===== src/rtl/writeback_stage.sv =====
// rtl/writeback_stage.sv - MIPS writeback stage: result capture, load alignment/extension, register-file write strobe
// Optional retire counter enabled by defining WRITEBACK_RETIRE_CNT_EN.
module writeback_stage #(
  parameter int AWIDTH = 5,
  parameter int DWIDTH = 32
) (
  input  logic              wb_clk,
  input  logic              wb_rst,
  input  logic              wb_i_ce,
  input  logic              wb_i_stall,
  input  logic              wb_i_flush,
  input  logic              wb_i_reg_wr,
  input  logic              wb_i_reg_dst,
  input  logic [AWIDTH-1:0] wb_i_addr_rd,
  input  logic [AWIDTH-1:0] wb_i_addr_rt,
  input  logic              wb_i_mem_to_reg,
  input  logic [DWIDTH-1:0] wb_i_alu_result,
  input  logic [DWIDTH-1:0] wb_i_mem_data,
  input  logic [1:0]        wb_i_mem_size,
  input  logic              wb_i_mem_unsigned,
  output logic              wb_o_reg_wr,
  output logic              wb_o_reg_dst,
  output logic [DWIDTH-1:0] wb_o_data_rd,
  output logic [AWIDTH-1:0] wb_o_addr_wr,
  output logic              wb_o_ce,
  output logic              wb_o_misalign,
  output logic [31:0]       wb_o_retire_cnt
);

  typedef enum logic {S_EMPTY, S_VALID} state_t;

  state_t            r_state;
  state_t            w_state_nxt;
  logic              w_capture;
  logic [1:0]        w_off;
  logic [7:0]        w_byte;
  logic [15:0]       w_half;
  logic [DWIDTH-1:0] w_load;
  logic              w_mis_raw;
  logic              w_mis;
  logic [DWIDTH-1:0] w_wdata;
  logic [AWIDTH-1:0] w_addr;
  logic              w_wr_ok;

  logic              r_wr_ok;
  logic              r_mis;
  logic              r_reg_dst;
  logic [DWIDTH-1:0] r_data;
  logic [AWIDTH-1:0] r_addr;

  // Flush dominates stall, which dominates ce.
  assign w_capture = wb_i_ce & ~wb_i_stall & ~wb_i_flush;
  assign w_off     = wb_i_alu_result[1:0];

  // Little-endian lane select, extension and misalignment detection for loads.
  always_comb begin
    w_byte    = wb_i_mem_data[{w_off, 3'b000} +: 8];
    w_half    = wb_i_mem_data[{w_off[1], 4'b0000} +: 16];
    w_load    = wb_i_mem_data;
    w_mis_raw = 1'b0;
    case (wb_i_mem_size)
      2'b00: begin
        w_load = {{(DWIDTH-8){~wb_i_mem_unsigned & w_byte[7]}}, w_byte};
      end
      2'b01: begin
        w_load    = {{(DWIDTH-16){~wb_i_mem_unsigned & w_half[15]}}, w_half};
        w_mis_raw = w_off[0];
      end
      default: begin
        w_load    = wb_i_mem_data;
        w_mis_raw = (w_off != 2'b00);
      end
    endcase
  end

  // ALU results never count as misaligned; writes to $0 or misaligned loads are suppressed.
  assign w_mis   = wb_i_mem_to_reg & w_mis_raw;
  assign w_wdata = wb_i_mem_to_reg ? w_load : wb_i_alu_result;
  assign w_addr  = wb_i_reg_dst ? wb_i_addr_rd : wb_i_addr_rt;
  assign w_wr_ok = wb_i_reg_wr & (w_addr != '0) & ~w_mis;

  // State register: EMPTY/VALID tracks whether the held bundle retires this cycle.
  always_ff @(posedge wb_clk or negedge wb_rst) begin
    if (!wb_rst) r_state <= S_EMPTY;
    else         r_state <= w_state_nxt;
  end

  // Next state and strobe outputs; strobes are only live in VALID.
  always_comb begin
    w_state_nxt   = S_EMPTY;
    wb_o_ce       = 1'b0;
    wb_o_reg_wr   = 1'b0;
    wb_o_misalign = 1'b0;
    if (w_capture) w_state_nxt = S_VALID;
    if (r_state == S_VALID) begin
      wb_o_ce       = 1'b1;
      wb_o_reg_wr   = r_wr_ok;
      wb_o_misalign = r_mis;
    end
  end

  // Captured bundle; holds through stall, flush and idle cycles.
  always_ff @(posedge wb_clk or negedge wb_rst) begin
    if (!wb_rst) begin
      r_wr_ok   <= 1'b0;
      r_mis     <= 1'b0;
      r_reg_dst <= 1'b0;
      r_data    <= '0;
      r_addr    <= '0;
    end else if (w_capture) begin
      r_wr_ok   <= w_wr_ok;
      r_mis     <= w_mis;
      r_reg_dst <= wb_i_reg_dst;
      r_data    <= w_wdata;
      r_addr    <= w_addr;
    end
  end

  assign wb_o_reg_dst = r_reg_dst;
  assign wb_o_data_rd = r_data;
  assign wb_o_addr_wr = r_addr;

`ifdef WRITEBACK_RETIRE_CNT_EN
  logic [31:0] r_retire_cnt;

  // Count every cycle an instruction retires; wraps naturally.
  always_ff @(posedge wb_clk or negedge wb_rst) begin
    if (!wb_rst)      r_retire_cnt <= 32'd0;
    else if (wb_o_ce) r_retire_cnt <= r_retire_cnt + 32'd1;
  end

  assign wb_o_retire_cnt = r_retire_cnt;
`else
  assign wb_o_retire_cnt = 32'd0;
`endif

endmodule

===== config.mk =====
export PLATFORM = ihp-sg13g2
export DESIGN_NAME = writeback_stage
export DESIGN_NICKNAME = d
export VERILOG_FILES = /design/src/rtl/writeback_stage.sv
export SDC_FILE = /design/constraint.sdc
export NUM_CORES = 1
export LEC_CHECK = 0
export BUFFER_PORTS_ARGS = -buffer_cell sg13g2_buf_4
export CORE_ASPECT_RATIO = 1.2
export CORE_MARGIN = 18
export CORE_UTILIZATION = 44
export CTS_BUF_LIST = sg13g2_buf_2
export DETAILED_ROUTE_END_ITERATION = 8
export MAX_ROUTING_LAYER = Metal4
export PLACE_DENSITY = 0.81
export SLEW_MARGIN = 20
export SYNTH_ARGS = -nofsm -noshare
export SYNTH_HDL_FRONTEND = slang
export SYNTH_SLANG_ARGS = --single-unit
export TNS_END_PERCENT = 50

===== constraint.sdc =====
create_clock -name wb_clk -period 1 [get_ports wb_clk]
set_clock_uncertainty 0.15 [all_clocks]
set_input_delay 0.1 -clock wb_clk [delete_from_list [all_inputs] [get_ports wb_clk]]
set_output_delay 0.1 -clock wb_clk [all_outputs]
set_load 0.01 [all_outputs]

===== ihp-sg13g2_excerpts/config.mk =====
# Excerpt of ihp-sg13g2/config.mk
# The design's config.mk overrides what is set with ?=.
export DONT_USE_CELLS += \
sg13g2_lgcp_1 \
sg13g2_sighold \
sg13g2_slgcp_1 \
sg13g2_dfrbp_2
export CORE_MARGIN ?= 17.5
export PLACE_DENSITY ?= 0.65
export MIN_ROUTING_LAYER    ?= Metal2
export MAX_ROUTING_LAYER    ?= Metal5

===== ihp-sg13g2_excerpts/tech.lef =====
# Excerpt of ihp-sg13g2/lef/sg13g2_tech.lef
LAYER Metal1
  TYPE ROUTING ;
  DIRECTION HORIZONTAL ;
  PITCH 0.42 ;
  WIDTH 0.16 ;
END Metal1
LAYER Metal2
  TYPE ROUTING ;
  DIRECTION VERTICAL ;
  PITCH 0.48 ;
  WIDTH 0.20 ;
END Metal2
LAYER Metal3
  TYPE ROUTING ;
  DIRECTION HORIZONTAL ;
  PITCH 0.42 ;
  WIDTH 0.20 ;
END Metal3
LAYER Metal4
  TYPE ROUTING ;
  DIRECTION VERTICAL ;
  PITCH 0.48 ;
  WIDTH 0.20 ;
END Metal4
LAYER Metal5
  TYPE ROUTING ;
  DIRECTION HORIZONTAL ;
  PITCH 0.42 ;
  WIDTH 0.20 ;
END Metal5
# Excerpt of ihp-sg13g2/lef/sg13g2_stdcell.lef
SITE CoreSite
  CLASS CORE ;
  SIZE 0.48 BY 3.78 ;
END CoreSite

===== ihp-sg13g2_excerpts/setRC.tcl =====
# Excerpt of ihp-sg13g2/setRC.tcl
# kohm/um and pF/um, for estimates until the routed wires are extracted.
set_layer_rc -layer Metal2 -resistance 2.53519E-03 -capacitance 1.69121E-04
set_layer_rc -layer Metal3 -resistance 1.54329E-03 -capacitance 1.82832E-04
set_layer_rc -layer Metal4 -resistance 6.31424E-04 -capacitance 1.66454E-04
set_layer_rc -layer Metal5 -resistance 6.84051E-04 -capacitance 8.57431E-05
set_wire_rc -signal -resistance 2.07259E-03 -capacitance 1.73072E-04
set_wire_rc -clock -resistance 2.48603E-03 -capacitance 1.44812E-04

===== ihp-sg13g2_excerpts/cells.lib =====
/* An excerpt, not the whole library; the values are those that the flow read. Cells: for some kinds
   of gate, the type with the most total area after synthesis of the first run. Some cells of the
   worst setup path after layout of the first run are included. Delay tables are given for some arcs
   of that path. Where several tables fit an arc's edges, the slowest sets its delay; tables that
   set no delay on this path are left out. Further tables are examples, with their first few index
   points only. Other cells, attributes and tables are omitted. */
/* ihp-sg13g2/lib/sg13g2_stdcell_typ_1p20V_25C.lib */
library (sg13g2_stdcell_typ_1p20V_25C) {
  delay_model : table_lookup;
  capacitive_load_unit (1,pf);
  leakage_power_unit : "1pW";
  time_unit : "1ns";
  voltage_unit : "1V";
  input_threshold_pct_fall : 50;
  input_threshold_pct_rise : 50;
  nom_temperature : 25;
  nom_voltage : 1.2;
  output_threshold_pct_fall : 50;
  output_threshold_pct_rise : 50;
  slew_lower_threshold_pct_fall : 20;
  slew_lower_threshold_pct_rise : 20;
  slew_upper_threshold_pct_fall : 80;
  slew_upper_threshold_pct_rise : 80;
  operating_conditions (sg13g2_stdcell_typ_1p20V_25C) {
    process : 1;
    temperature : 25;
    voltage : 1.2;
  }
  power_lut_template (POWER_7x7ds1) {
    variable_1 : input_transition_time;
    variable_2 : total_output_net_capacitance;
  }
  lu_table_template (TIMING_DELAY_7x7ds1) {
    variable_1 : input_net_transition;
    variable_2 : total_output_net_capacitance;
  }
  power_lut_template (passive_POWER_7x1ds1) {
    variable_1 : input_transition_time;
  }
  cell (sg13g2_a221oi_1) {
    area : 14.5152;
    pin (Y) {
      direction : "output";
      function : "!((A1*A2)+(B1*B2)+C1)";
      max_capacitance : 0.3;
      timing () {
        related_pin : "B1";
        timing_sense : negative_unate;
        timing_type : combinational;
        when : "(A1 * !A2 * B2 * !C1)";
        cell_rise (TIMING_DELAY_7x7ds1) {
          index_1 ("0.0186, 0.0966, 0.174, 0.3294, 0.6408, 1.263, 2.5074");
          index_2 ("0.001, 0.0234, 0.039, 0.0648, 0.108, 0.18, 0.3");
          values ( \
            "0.0954356, 0.296232, 0.433787, 0.660945, 1.04095, 1.67418, 2.72955", \
            "0.122105, 0.32595, 0.464102, 0.691878, 1.0722, 1.70558, 2.76193", \
            "0.141586, 0.351917, 0.490416, 0.718543, 1.0994, 1.73289, 2.78956", \
            "0.169938, 0.40228, 0.54362, 0.772564, 1.15366, 1.78748, 2.84372", \
            "0.207464, 0.48954, 0.64349, 0.881386, 1.26593, 1.90095, 2.95675", \
            "0.254606, 0.618826, 0.801697, 1.06937, 1.4767, 2.12261, 3.17955", \
            "0.323366, 0.80188, 1.03714, 1.36095, 1.83484, 2.5348, 3.6255" \
          );
        }
      }
    }
    pin (A1) {
      direction : "input";
      capacitance : 0.00296655;
      rise_capacitance : 0.00294125;
      fall_capacitance : 0.00299185;
    }
    pin (A2) {
      direction : "input";
      capacitance : 0.00300247;
      rise_capacitance : 0.00305076;
      fall_capacitance : 0.00295419;
    }
    pin (B1) {
      direction : "input";
      capacitance : 0.00292453;
      rise_capacitance : 0.00291621;
      fall_capacitance : 0.00293285;
    }
    pin (B2) {
      direction : "input";
      capacitance : 0.00302059;
      rise_capacitance : 0.00308525;
      fall_capacitance : 0.00295594;
    }
    pin (C1) {
      direction : "input";
      capacitance : 0.0028559;
      rise_capacitance : 0.00293337;
      fall_capacitance : 0.00277843;
    }
  }
  cell (sg13g2_a22oi_1) {
    area : 10.8486;
    cell_leakage_power : 138.865;
    pin (Y) {
      direction : "output";
      function : "!((A1*A2)+(B1*B2))";
      max_capacitance : 0.3;
    }
    pin (A1) {
      direction : "input";
      capacitance : 0.00310361;
      rise_capacitance : 0.00308057;
      fall_capacitance : 0.00312665;
    }
    pin (A2) {
      direction : "input";
      capacitance : 0.00309569;
      rise_capacitance : 0.00314706;
      fall_capacitance : 0.00304433;
    }
    pin (B1) {
      direction : "input";
      capacitance : 0.00303787;
      rise_capacitance : 0.00317505;
      fall_capacitance : 0.0029007;
    }
    pin (B2) {
      direction : "input";
      capacitance : 0.00301539;
      rise_capacitance : 0.00307879;
      fall_capacitance : 0.002952;
    }
  }
  cell (sg13g2_buf_1) {
    area : 7.2576;
    cell_leakage_power : 110.317;
    pin (X) {
      direction : "output";
      function : "A";
      max_capacitance : 0.3;
    }
    pin (A) {
      direction : "input";
      capacitance : 0.00226339;
      rise_capacitance : 0.00229273;
      fall_capacitance : 0.00223405;
    }
  }
  cell (sg13g2_buf_4) {
    area : 14.5152;
    pin (X) {
      direction : "output";
      function : "A";
      max_capacitance : 1.2;
      timing () {
        related_pin : "A";
        timing_sense : positive_unate;
        timing_type : combinational;
        cell_fall (TIMING_DELAY_7x7ds1) {
          index_1 ("0.0186, 0.0966, 0.174, 0.3294, 0.6408, 1.263, 2.5074");
          index_2 ("0.001, 0.0936, 0.156, 0.2592, 0.432, 0.72, 1.2");
          values ( \
            "0.0624446, 0.126646, 0.162059, 0.219971, 0.3164, 0.47678, 0.744084", \
            "0.0998451, 0.165055, 0.200625, 0.258456, 0.354944, 0.515315, 0.782426", \
            "0.124525, 0.191821, 0.227359, 0.285247, 0.381483, 0.541902, 0.809068", \
            "0.159644, 0.231784, 0.267445, 0.325087, 0.421314, 0.581694, 0.848629", \
            "0.206049, 0.287523, 0.324136, 0.381138, 0.476863, 0.636349, 0.903047", \
            "0.260422, 0.356317, 0.393672, 0.451581, 0.546171, 0.704788, 0.970741", \
            "0.316414, 0.433542, 0.476436, 0.536923, 0.632485, 0.792146, 1.05667" \
          );
        }
      }
    }
    pin (A) {
      direction : "input";
      capacitance : 0.00370215;
      rise_capacitance : 0.0038592;
      fall_capacitance : 0.00354511;
    }
  }
  cell (sg13g2_dfrbpq_1) {
    area : 48.9888;
    cell_leakage_power : 510.516;
    pin (Q) {
      direction : "output";
      function : "IQ";
      max_capacitance : 0.3;
    }
    pin (CLK) {
      direction : "input";
      capacitance : 0.00276968;
      rise_capacitance : 0.00296935;
      fall_capacitance : 0.00253673;
      internal_power () {
        rise_power (passive_POWER_7x1ds1) {
          index_1 ("0.0186, 0.0966");
          values ( \
            "0.0110468, 0.0106605" \
          );
        }
      }
    }
    pin (D) {
      direction : "input";
      capacitance : 0.00141962;
      rise_capacitance : 0.00140953;
      fall_capacitance : 0.00142972;
    }
    pin (RESET_B) {
      direction : "input";
      capacitance : 0.00508666;
      rise_capacitance : 0.00509659;
      fall_capacitance : 0.00507838;
    }
    ff (IQ,IQN) {
      clear : "RESET_B'";
      clocked_on : "CLK";
      next_state : "D";
    }
  }
  cell (sg13g2_nand2_1) {
    area : 7.2576;
    cell_leakage_power : 81.2456;
    pin (Y) {
      direction : "output";
      function : "!(A*B)";
      max_capacitance : 0.3;
    }
    pin (A) {
      direction : "input";
      capacitance : 0.00288593;
      rise_capacitance : 0.00292764;
      fall_capacitance : 0.00284422;
    }
    pin (B) {
      direction : "input";
      capacitance : 0.00297812;
      rise_capacitance : 0.00309603;
      fall_capacitance : 0.0028602;
    }
  }
  cell (sg13g2_o21ai_1) {
    area : 9.072;
    cell_leakage_power : 126.64;
    pin (Y) {
      direction : "output";
      function : "!((A1+A2)*B1)";
      max_capacitance : 0.3;
      timing () {
        related_pin : "A1";
        timing_sense : negative_unate;
        timing_type : combinational;
        cell_fall (TIMING_DELAY_7x7ds1) {
          index_1 ("0.0186, 0.0966, 0.174, 0.3294, 0.6408, 1.263, 2.5074");
          index_2 ("0.001, 0.0234, 0.039, 0.0648, 0.108, 0.18, 0.3");
          values ( \
            "0.0463427, 0.141384, 0.206096, 0.312835, 0.491527, 0.788969, 1.28459", \
            "0.0732122, 0.176555, 0.241735, 0.348663, 0.527427, 0.824863, 1.32033", \
            "0.089886, 0.206298, 0.274053, 0.382101, 0.560917, 0.858647, 1.35448", \
            "0.11147, 0.254549, 0.329951, 0.444608, 0.626838, 0.925009, 1.42063", \
            "0.137592, 0.328458, 0.419869, 0.550991, 0.749079, 1.05726, 1.55546", \
            "0.166737, 0.433131, 0.552685, 0.716619, 0.949946, 1.29328, 1.81636", \
            "0.199399, 0.565233, 0.732938, 0.954609, 1.25187, 1.66783, 2.264" \
          );
        }
      }
      internal_power () {
        related_pin : "B1";
        rise_power (POWER_7x7ds1) {
          index_1 ("0.0186, 0.0966");
          index_2 ("0.001, 0.0234");
          values ( \
            "0.00172614, 0.00224959", \
            "0.00156982, 0.00200902" \
          );
        }
      }
    }
    pin (A1) {
      direction : "input";
      capacitance : 0.00337155;
      rise_capacitance : 0.00346418;
      fall_capacitance : 0.00327892;
    }
    pin (A2) {
      direction : "input";
      capacitance : 0.0033406;
      rise_capacitance : 0.00352754;
      fall_capacitance : 0.00315366;
    }
    pin (B1) {
      direction : "input";
      capacitance : 0.00320963;
      rise_capacitance : 0.00329962;
      fall_capacitance : 0.00311964;
    }
  }
}

---- Cells and area after synthesis of the first run, for the excerpt's cell types ----
instances and area
  cell                           count  area of all instances (um^2)
  dfrbpq_1                       41     2008.5
  o21ai_1                        47     426.4
  nand2_1                        55     399.2
  a22oi_1                        36     390.5
  buf_1                          45     326.6
  a221oi_1                       6      87.1
  types not in the excerpt (22)  107    1206.6
  total                          337    4844.9

---- Slew, load and delay along the final worst setup path of the first run ----
With extracted wires. A load is pins plus wire; the timer also models wire resistance, so a delay can differ from the table's value at that load.
launch
  path kind ............................... input port to flip-flop
  arrival at the input port ............... 0.1000 ns
arc by arc
  cell           pins      transitions   wire delay to the input (ns)  slew at the input (ns)  output load (pF)  cell delay (ns)
  dlygate4sd3_1  A to X    fall to fall  0.0000                        0.0000                  0.0065            0.3679
  buf_4          A to X    fall to fall  0.0001                        0.0465                  0.0176            0.0873
  nor2b_1        B_N to Y  fall to fall  0.0004                        0.0285                  0.0084            0.0812
  a21o_1         B1 to X   fall to fall  0.0000                        0.0442                  0.0040            0.1093
  a221oi_1       B1 to Y   fall to rise  0.0000                        0.0299                  0.0088            0.1690
  o21ai_1        A1 to Y   rise to fall  0.0002                        0.1747                  0.0029            0.0997
end of the path
  arrival ................................. 1.0151 ns
  required time ........................... 0.9882 ns
  setup slack ............................. -0.0269 ns

==> results of run 1 <==
synthesized netlist by cell type, types with 2 or more instances:
master / n / area share (%)
a21oi_1: 7 / 1.3
o21ai_1: 47 / 8.8
nor4_1: 4 / 0.90
nand2b_1: 2 / 0.37
inv_1: 10 / 1.1
and3_1: 5 / 1.3
a22oi_1: 36 / 8.1
a221oi_1: 6 / 1.8
dfrbpq_1: 41 / 41
buf_1: 45 / 6.7
a21oi_2: 2 / 0.60
nor3_1: 2 / 0.37
nand3_1: 4 / 0.75
a21o_1: 21 / 5.5
nor2_1: 4 / 0.60
nor2b_1: 17 / 3.2
buf_8: 2 / 0.97
and2_1: 4 / 0.75
buf_2: 9 / 1.7
nand2_1: 55 / 8.2
mux2_1: 7 / 2.6
state kept, by name, indices dropped and copies added (netlist names):
signal	cells
wb_o_data_rd	32
wb_o_addr_wr	5
r_mis	1
r_state	1
r_wr_ok	1
wb_o_reg_dst	1
power by group through the flow:
stage	combinational [mW]	clock (mW)	sequential, mW
2_1_floorplan	0.386	0	2.70
3_3_place_gp	1.09	0	2.66
3_5_place_dp	1.12	0	2.67
4_1_cts	1.29	0.591	2.63
5_1_grt	1.43	0.668	2.65
6_report	1.34	0.597	2.64
final cells by class:
cell class	instances	area (um^2)
clock buffers	9	81.65
repair buffers	269	3658
multi-input cells	228	2297
inverters	10	54.43
flip-flops and latches	41	2009
tie cells	32	232.2
clock inverters	7	38.10
fillers	385	2462
timing repair:
| item | CTS | global route |
|---|---|---|
| endpoints found under the setup margin | 0 | 3 |
| hold buffers | 70 | 1 |
| resized for setup | 0 | 3 |
| hold endpoints to repair | 41 | 1 |
tightest hold or removal path: stages:
cell and delay [ns]:
buf_4 0.06, a22oi_1 0.08, a21o_1 0.11, a22oi_1 0.05
kinds of logic (layout without fill, tap and decap cells):
group	Yosys count	in the layout	share of synthesized area, %
buffers and inverters	67	295	11.46
muxes	8	8	3.408
AOI/OAI and AO/OA	119	119	26.07
and+or+nand+nor	101	101	17.45
DFF	41	41	41.46
other	1	32	0.1498
how the worst min path moves through the flow:
| stage | start | to | slack (ns) | cells after the start |
|---|---|---|---|---|
| after CTS | wb_i_mem_data[0] | wb_o_data_rd[0] | 0.005 | 4 |
| after global routing | wb_i_mem_data[0] | wb_o_data_rd[0] | 0.0008 | 4 |
| final | wb_i_mem_data[0] | wb_o_data_rd[0] | 0.01 | 4 |
| after floorplan | wb_rst | r_mis | 0.05 | 0 |
| after detailed placement | r_wr_ok | r_wr_ok | 0.13 | 2 |
| after global placement | r_wr_ok | r_wr_ok | 0.12 | 2 |
routing by layer:
layer / GRT usage, % / vias up
Metal2: 34.93 / 1681
Metal4: 0.09903 / 0
Metal1: - / 1670
Metal5: - / -
Metal3: 16.08 / 208
==> metrics, run 1 <==
total number of vias=3,559; # placed instances=509; WP buf/inv=2; Mapped Cells=337; routed len/inst=roughly 30 um; Seq cells post-synth=41; worst path cell trace=dlygate4sd3_1 -> buf_4 -> nor2b_1 -> a21o_1 -> a221oi_1 -> o21ai_1; GRT Residual Overflow=0; 1st-iter DRT viols=about 230; worst r2r path cells=2; P_sw=approximately 1.1 mW; Starting Density=between 40% and 50%; r2r endpoint=wb_o_data_rd[18]; antenna violations before repair=0; die height=~150 um; largest net degree at the start of global routing=9; Top Ports=between 150 and 200; mapped cell area=slightly below 5000 um^2; port buffer count=between 100 and 150; reg2reg setup slack=about 0.35 ns; pre-CTS WS=-0.1507 ns; worst r2r src=wb_o_data_rd[18]; Worst-Skew Late Latency=0.25 ns; routed length on Metal2=just over 9 mm; failing checks=setup timing; CTS tree=built; Internal Pwr Total=between 3 and 4 mW; non-filler cells, final=596; fin util=77.27%; share of cells above drive strength 1=around 29%; DR WL Metal4=~1.3 mm; Max Clk Rate=973.8 MHz; Vias/cell=about 6.0; area delta synth->final=72.71%; routed wl Metal3=6.973 mm; antenna-violating nets left=0; FP Rows=30; most common cell after layout, fill and taps aside=buf_4; RD Place Congestion=a little over 0.7; CP Launch Point=wb_i_mem_data[11]; fin area=8370 um^2; most frequent cells in the layout=buf_4, dlygate4sd3_1, nand2_1, o21ai_1, buf_1; Synth Flop Type=dfrbpq_1; Fin. Hold Viols=0; Setup Viol. Count Final=1; crit path max fanout=2; Sw Share=around 23%; DP HPWL=12.82 mm; Reg power frac=57.7%; crit path kind=in -> reg; Core ar.=10,830 um^2; worst hold slack=just under 0.01 ns; max layer used=Metal4; sequential cell area fraction in the yosys report=roughly two fifths; leakage=between 200 and 300 nW; slew of the pin with the lowest slew margin=between 0.2 and 0.25 ns; Clock transition at path regs=around 0.07 ns; Comb power frac=~29%; Worst Setup EP=wb_o_data_rd[3]; TritonCTS Buffers=9; first-pass GRT wire length=between 20 and 30 mm; Root Buffer=buf_2; Worst VDD drop=between 0.007 and 0.008 V; clock tree buffer depth=2; Pwr Total=4.570 mW; Tap Cells=0; Min-Delay Path Class=in -> reg; dpl cell area=~7000 um^2; Worst setup EP type=register; largest stage delay on the critical path=0.37 ns; Mapped Avg Cell Area=approximately 14 um^2; Final min period=1.027 ns; GRT Util Overall=16.93%; part of the cycle the worst path needs=102.7%; post-synth cell types=28; Remaining DRCs=0; Slew Limit Fails=0; Pre-Repair DR Iteration Count=4; crit path DAT=between 1 and 1.5 ns; Fin Setup TNS=-0.02691 ns; Routed WL=around 18 mm; postcts setup bufs=0; Data required, critical path=about 0.99 ns; Layout Nets=between 600 and 700; Clock power frac=roughly an eighth; max-fanout violation count=0; H-Tree Depth=3; vias in the first global route=approximately 3,500; slowest stage cell, crit path=dlygate4sd3_1; Die ar.=19,900 um^2; status=complete, but fails checks; kind of cell adding the most delay to the critical path=buffers and inverters; CP Depth=6; # diodes=0; cell area power density=around 550 nW/um^2; yosys warns=1; CTS sink cnt=between 40 and 50; Setup crit start kind=primary input; max-cap violations=0; die width=~130 um; Final Worst Setup Slack=-0.02691 ns; Slew HR=between 90% and 100%
Note: power is estimated with default switching activity, not from simulation.
==> run 2, diff against run 1 <==
==> constraint.sdc (replaced) <==
create_clock -name wb_clk -period 0.9 [get_ports wb_clk]
set_clock_uncertainty 0.15 [all_clocks]
set_input_delay 0.09 -clock wb_clk [delete_from_list [all_inputs] [get_ports wb_clk]]
set_output_delay 0.09 -clock wb_clk [all_outputs]
set_load 0.01 [all_outputs]
==> run 2 against run 1 <==
Net effect: flip-flop and latch count unchanged; cell count up 1.0%; first-iteration DRC count is 110% higher; non-clock buffer count increased by 6; the run still ends with setup timing unresolved; critical endpoint is now wb_o_data_rd[1]; utilization increased by 1.7 points; clock-buffer cell count did not move; sequential share of layout area down 0.46 points; combinational power grew 16%; critical path depth did not move; die area did not move.
==> metrics, run 2 (synthesis results as in run 1) <==
worst r2r path cells=2 (unchanged); Starting Density=44.74% (unchanged); Tap Cells=0 (unchanged); total number of vias=3,829 (+7.6%); TritonCTS Buffers=9 (unchanged); failing checks=setup timing; sequential cell area=2014 um^2 (+0.27%); routed length on Metal2=9.824 mm (+5.0%); cell area power density=608.1 nW/um^2 (+11%); Min-Delay Path Class=in -> reg; largest net degree at the start of global routing=9 (unchanged); fin area=8557 um^2 (+2.2%); Slew HR=90.19% (-1.7 points); routed wl Metal3=7.432 mm (+6.6%); Fin. Hold Viols=0 (unchanged); antenna-violating nets left=0 (unchanged); Worst-Skew Late Latency=0.27 ns (+0.02 ns); max-fanout violation count=0 (unchanged); die height=151.0 um (unchanged); Remaining DRCs=0 (unchanged); H-Tree Depth=3 (unchanged); Clock transition at path regs=0.08 ns (about the same); routed len/inst=32.36 um (+9.2%); Slew Limit Fails=0 (unchanged); GRT Residual Overflow=0 (unchanged); RD Place Congestion=0.7343 (+3.6%); clock tree buffer depth=2 (unchanged); 1st-iter DRT viols=478 (+110%); port buffer count=125 (unchanged); die width=131.8 um (unchanged); area delta synth->final=76.56%; filler instances=378 (-1.8%); status=complete, but fails checks; slew of the pin with the lowest slew margin=0.2459 ns (+0.04242 ns); first-pass GRT wire length=27.76 mm (+6.4%); CTS tree=built; # placed instances=511 (+0.39%); Setup crit start kind=primary input; CTS sink cnt=41 (unchanged); Final min period=slightly above 0.9 ns; non-filler cells, final=602 (+1.0%); Final Worst Setup Slack=-0.03245 ns (-0.005531 ns); crit path kind=in -> reg; most frequent cells in the layout=buf_4, dlygate4sd3_1, nand2_1, o21ai_1, buf_1; Max Clk Rate=between 1000 and 1500 MHz; max reg flops=32 (unchanged); most common cell after layout, fill and taps aside=buf_4; share of cells above drive strength 1=29.90% (+1.4 points); crit path DAT=0.93 ns (-0.09 ns); GRT Util Overall=18.18% (+1.3 points); antenna violations before repair=0 (unchanged); Routed WL=19.48 mm (+10%); max-cap violations=0 (unchanged); Pre-Repair DR Iteration Count=4 (unchanged); Die ar.=19,900 um^2 (unchanged); crit path max fanout=3 (+1); Top Ports=158 (unchanged); leakage=248.9 nW (-2.1%); Worst setup EP type=register; Setup Viol. Count Final=3 (+2); Multi-input gate area=2288 um^2 (-0.39%); part of the cycle the worst path needs=103.6%; Root Buffer=buf_2; DP HPWL=13.14 mm (+2.5%); Vias/cell=6.360 (+6.5%); Fin Setup TNS=-0.06727 ns (-0.04036 ns); vias in the first global route=3,774 (+7.4%); Worst VDD drop=0.007732 V (+10%); dpl cell area=7185 um^2 (+1.7%); # diodes=0 (unchanged); Pwr Total=5.204 mW (+14%); FP Rows=30 (unchanged); DR WL Metal4=2.225 mm (+68%); RSZ-0062 raised after global routing=true; Data required, critical path=0.90 ns (-0.09 ns); Layout Nets=682 (+0.89%); Core ar.=10,830 um^2 (unchanged); Hold Crit Depth=4 (unchanged)
==> run 2: cell count changes in the layout (fill, tap and decap cells not counted), moves of 2 or more <==
cell / change
nor2b_2: +2
buf_4: -2
nor4_2: -2
dfrbpq_1: -3
nor4_1: +2
dlygate4sd3_1: +2
dfrbpq_2: +3
nor2b_1: -2
buf_8: +9
buf_2: -2
==> run 2: timing repair <==
action / in CTS / in global routing
endpoints found under the hold margin: 45 / 4
pin swaps: 0 / 1
hold buffers: 70 / 3
setup endpoints to repair: 2 / 8
resized for setup: 2 / 10
setup buffers: 0 / 2
==> run 2: final cells by class <==
cell class	count	share of cell area (%)
timing repair buffer	275	44.97
multi-input combinational	228	26.74
sequential	41	23.54
tie	32	2.714
clock buffer	9	0.9542
inverter	10	0.6361
clock inverter	7	0.4453
==> run 2: worst paths after layout <==
check / start / end / slack, ns
worst min register to register: wb_o_addr_wr[0] / wb_o_addr_wr[0] / 0.15
max in group asynchronous: wb_rst / wb_o_addr_wr[4] / 0.03
worst min-delay path: wb_i_mem_to_reg / wb_o_data_rd[1] / 0.003
worst max-delay path: wb_i_mem_data[25] / wb_o_data_rd[1] / -0.03
worst max register to register: wb_o_data_rd[31] / wb_o_data_rd[31] / 0.20
min in group asynchronous: wb_rst / wb_o_data_rd[6] / 0.25
==> run 2: metrics by stage <==
step                setup slack [ns]  utilization [%]  hold WS (ns)
CTS                         0.004757            78.02       -0.1426
global route                -0.06999            79.00    -0.0002280
finish                      -0.03245            79.00      0.002902
detailed placement           -0.2217            66.33        0.1215
floorplan                   -0.08117                -       0.03701
global placement             -0.1766            66.33        0.1168
==> run 2: per-layer routing <==
layer   up-vias  part of all wire [%]  GRT usage, %
Metal5        -                     0             -
Metal4        0                    11         1.535
Metal3      326                    38         16.93
Metal2     1816                    50         36.57
Metal1     1687                     -             -
==> run 2: critical path, cell delays in order <==
cell	delay (ns)
buf_4	0.06
dlygate4sd3_1	0.41
inv_1	0.05
o21ai_1	0.10
nand4_1	0.12
a22oi_1	0.10
==> run 2: power by group <==
group,total [mW],internal [mW],switching [mW]
Clock,0.706,0.222,0.484
Sequential,2.94,2.82,0.127
Combinational,1.56,0.896,0.659
Total,5.20,3.93,1.27
==> run 3, diff against run 2 <==
--- a/config.mk
+++ b/config.mk
@@ -6,13 +6,14 @@
 export NUM_CORES = 1
 export LEC_CHECK = 0
 export BUFFER_PORTS_ARGS = -buffer_cell sg13g2_buf_4
+export CAP_MARGIN = 15
 export CORE_ASPECT_RATIO = 1.2
 export CORE_MARGIN = 18
-export CORE_UTILIZATION = 44
+export CORE_UTILIZATION = 48
 export CTS_BUF_LIST = sg13g2_buf_2
 export DETAILED_ROUTE_END_ITERATION = 8
 export MAX_ROUTING_LAYER = Metal4
-export PLACE_DENSITY = 0.81
+export PLACE_DENSITY = 0.84
 export SLEW_MARGIN = 20
 export SYNTH_ARGS = -nofsm -noshare
 export SYNTH_HDL_FRONTEND = slang
==> constraint.sdc (replaced) <==
create_clock -name wb_clk -period 1 [get_ports wb_clk]
set_clock_uncertainty 0.15 [all_clocks]
set_input_delay 0.1 -clock wb_clk [delete_from_list [all_inputs] [get_ports wb_clk]]
set_output_delay 0.1 -clock wb_clk [all_outputs]
set_load 0.01 [all_outputs]
==> run 3 against run 2 <==
Net effect: the flow still finishes with violations (setup timing); global-route usage grew 0.65 points; sequential share of layout area grew 0.51 points; clock power shrank 14%; critical endpoint is now r_wr_ok; highest routed layer unchanged.
==> metrics, run 3 (synthesis results as in run 1) <==
Min-Delay Path Class=in -> reg; crit path max fanout=2 (-1); antenna violations before repair=0 (unchanged); cell area power density=551.1 nW/um^2 (-9.4%); port buffer count=125 (unchanged); status=complete, but fails checks; part of the cycle the worst path needs=100.7%; Hold Crit Depth=5 (+1); TritonCTS Buffers=9 (unchanged); max reg flops=32 (unchanged); Die ar.=18,660 um^2 (-6.2%); Setup Viol. Count Final=1 (-2); dpl cell area=7071 um^2 (-1.6%); vias in the first global route=3,657 (-3.1%); worst r2r path cells=2 (unchanged); Worst VDD drop=0.005951 V (-23%); crit path kind=in -> reg; die width=127.7 um (-3.1%); Pre-Repair DR Iteration Count=4 (unchanged); FP Rows=28 (-6.7%); area delta synth->final=72.52%; hold_sp=wb_i_mem_data[7]; failing checks=setup timing; non-filler cells, final=587 (-2.5%); Data required, critical path=1.00 ns (+0.10 ns); GRT Residual Overflow=0 (unchanged); H-Tree Depth=3 (unchanged); Starting Density=50.21% (+5.5 points); routed len/inst=31.56 um (-2.5%); slew of the pin with the lowest slew margin=0.2025 ns (-0.04338 ns); worst r2r src=wb_o_data_rd[18]; postcts setup bufs=0 (unchanged); max-fanout violation count=0 (unchanged); share of cells above drive strength 1=29.30% (-0.60 points); Root Buffer=buf_2; r2r endpoint=wb_o_data_rd[18]; 1st-iter DRT viols=336 (-30%); CTS tree=built; leakage=181.8 nW (-27%); Worst-Skew Late Latency=0.25 ns (-0.02 ns); Final Worst Setup Slack=-0.007393 ns (+0.02505 ns); largest net degree at the start of global routing=9 (unchanged); Fin. Hold Viols=0 (unchanged); Clock transition at path regs=0.08 ns (about the same); Max Clk Rate=992.7 MHz; clock tree buffer depth=2 (unchanged); fin area=8361 um^2 (-2.3%); # placed instances=501 (-2.0%); most frequent cells in the layout=buf_4, dlygate4sd3_1, nand2_1, o21ai_1, dfrbpq_1; crit path DAT=1.01 ns (+0.08 ns); Final min period=approximately 1.0 ns; Vias/cell=6.220 (-2.2%); Hold EP=wb_o_data_rd[7]; Routed WL=18.52 mm (-4.9%); Core ar.=9653 um^2 (-11%); GRT Util Overall=18.83% (+0.65 points); Tap Cells=0 (unchanged); reg2reg setup slack=0.26 ns (+0.06 ns); max-cap violations=0 (unchanged); RSZ-0062 raised after global routing=true; Slew Limit Fails=0 (unchanged); Setup crit start kind=primary input; # diodes=0 (unchanged); first-pass GRT wire length=27.57 mm (-0.70%); antenna-violating nets left=0 (unchanged); Remaining DRCs=0 (unchanged); Worst setup EP type=register; RD Place Congestion=0.7277 (-0.90%); Layout Nets=667 (-2.2%); total number of vias=3,651 (-4.6%); most common cell after layout, fill and taps aside=buf_4; die height=146.1 um (-3.2%); Top Ports=158 (unchanged); Slew HR=91.92% (+1.7 points); DP HPWL=12.65 mm (-3.7%); CTS sink cnt=41 (unchanged)
-- run 3: changes by cell type in the layout (fill, tap and decap cells not counted), sizes merged --
cell / before / now
dlygate4sd3: 73 / 71
buf: 211 / 198
-- run 3: layout make-up --
type | instances | area [um^2]
flip-flops and latches | 41 | 2010
fillers | 298 | 1292
tie cells | 32 | 232.2
inverters | 10 | 54.43
clock buffers | 9 | 81.65
repair buffers | 260 | 3647
clock inverters | 7 | 38.10
multi-input cells | 228 | 2297
-- run 3: worst max-delay path: stages --
cell and delay, ns:
dlygate4sd3_1 0.36, buf_4 0.08, nor4_2 0.14, nand3b_1 0.17, o21ai_1 0.08, o21ai_1 0.08
-- run 3: layer usage --
| metal | up-vias | global-route usage, % | wire (um) |
|---|---|---|---|
| Metal5 | - | - | 0 |
| Metal2 | 1706 | 36.54 | 9393 |
| Metal4 | 0 | 2.015 | 2100 |
| Metal3 | 287 | 18.14 | 7029 |
| Metal1 | 1658 | - | - |
-- run 3: power breakdown --
group,total [mW],switching (mW),internal [mW]
clock,0.607,0.407,0.200
sequential,2.64,0.111,2.53
combinational,1.36,0.576,0.780
-- run 3: metrics by stage --
| stage | setup slack (ns) | setup TNS (ns) | utilization [%] | hold WS (ns) | power, mW |
|---|---|---|---|---|---|
| final | -0.007393 | -0.007393 | 86.62 | 0.03268 | 4.607 |
| after global routing | -0.02746 | -0.02746 | 86.62 | 0.01888 | 4.772 |
| after CTS | 0.0003332 | 0 | 86.33 | 0.01472 | 4.527 |
| after detailed placement | -0.1360 | -2.470 | 73.25 | 0.1262 | 3.792 |
| after global placement | -0.07705 | -1.579 | 73.25 | 0.1208 | 3.755 |
| after floorplan | 0.008830 | 0 | - | 0.04701 | 3.089 |
-- run 3: worst max-delay path by stage --
stage                                   from               end
after floorplan           wb_i_alu_result[1]  wb_o_data_rd[21]
after global placement    wb_i_alu_result[1]  wb_o_data_rd[30]
after detailed placement  wb_i_alu_result[1]  wb_o_data_rd[26]
after CTS                    wb_i_addr_rt[1]           r_wr_ok
after global routing         wb_i_addr_rd[3]           r_wr_ok
final                        wb_i_addr_rd[3]           r_wr_ok
-- run 3: timing repair --
item	in CTS	in global routing
endpoints found under the setup margin	0	5
hold buffers	70	1
resized for setup	0	4
endpoints found under the hold margin	45	1
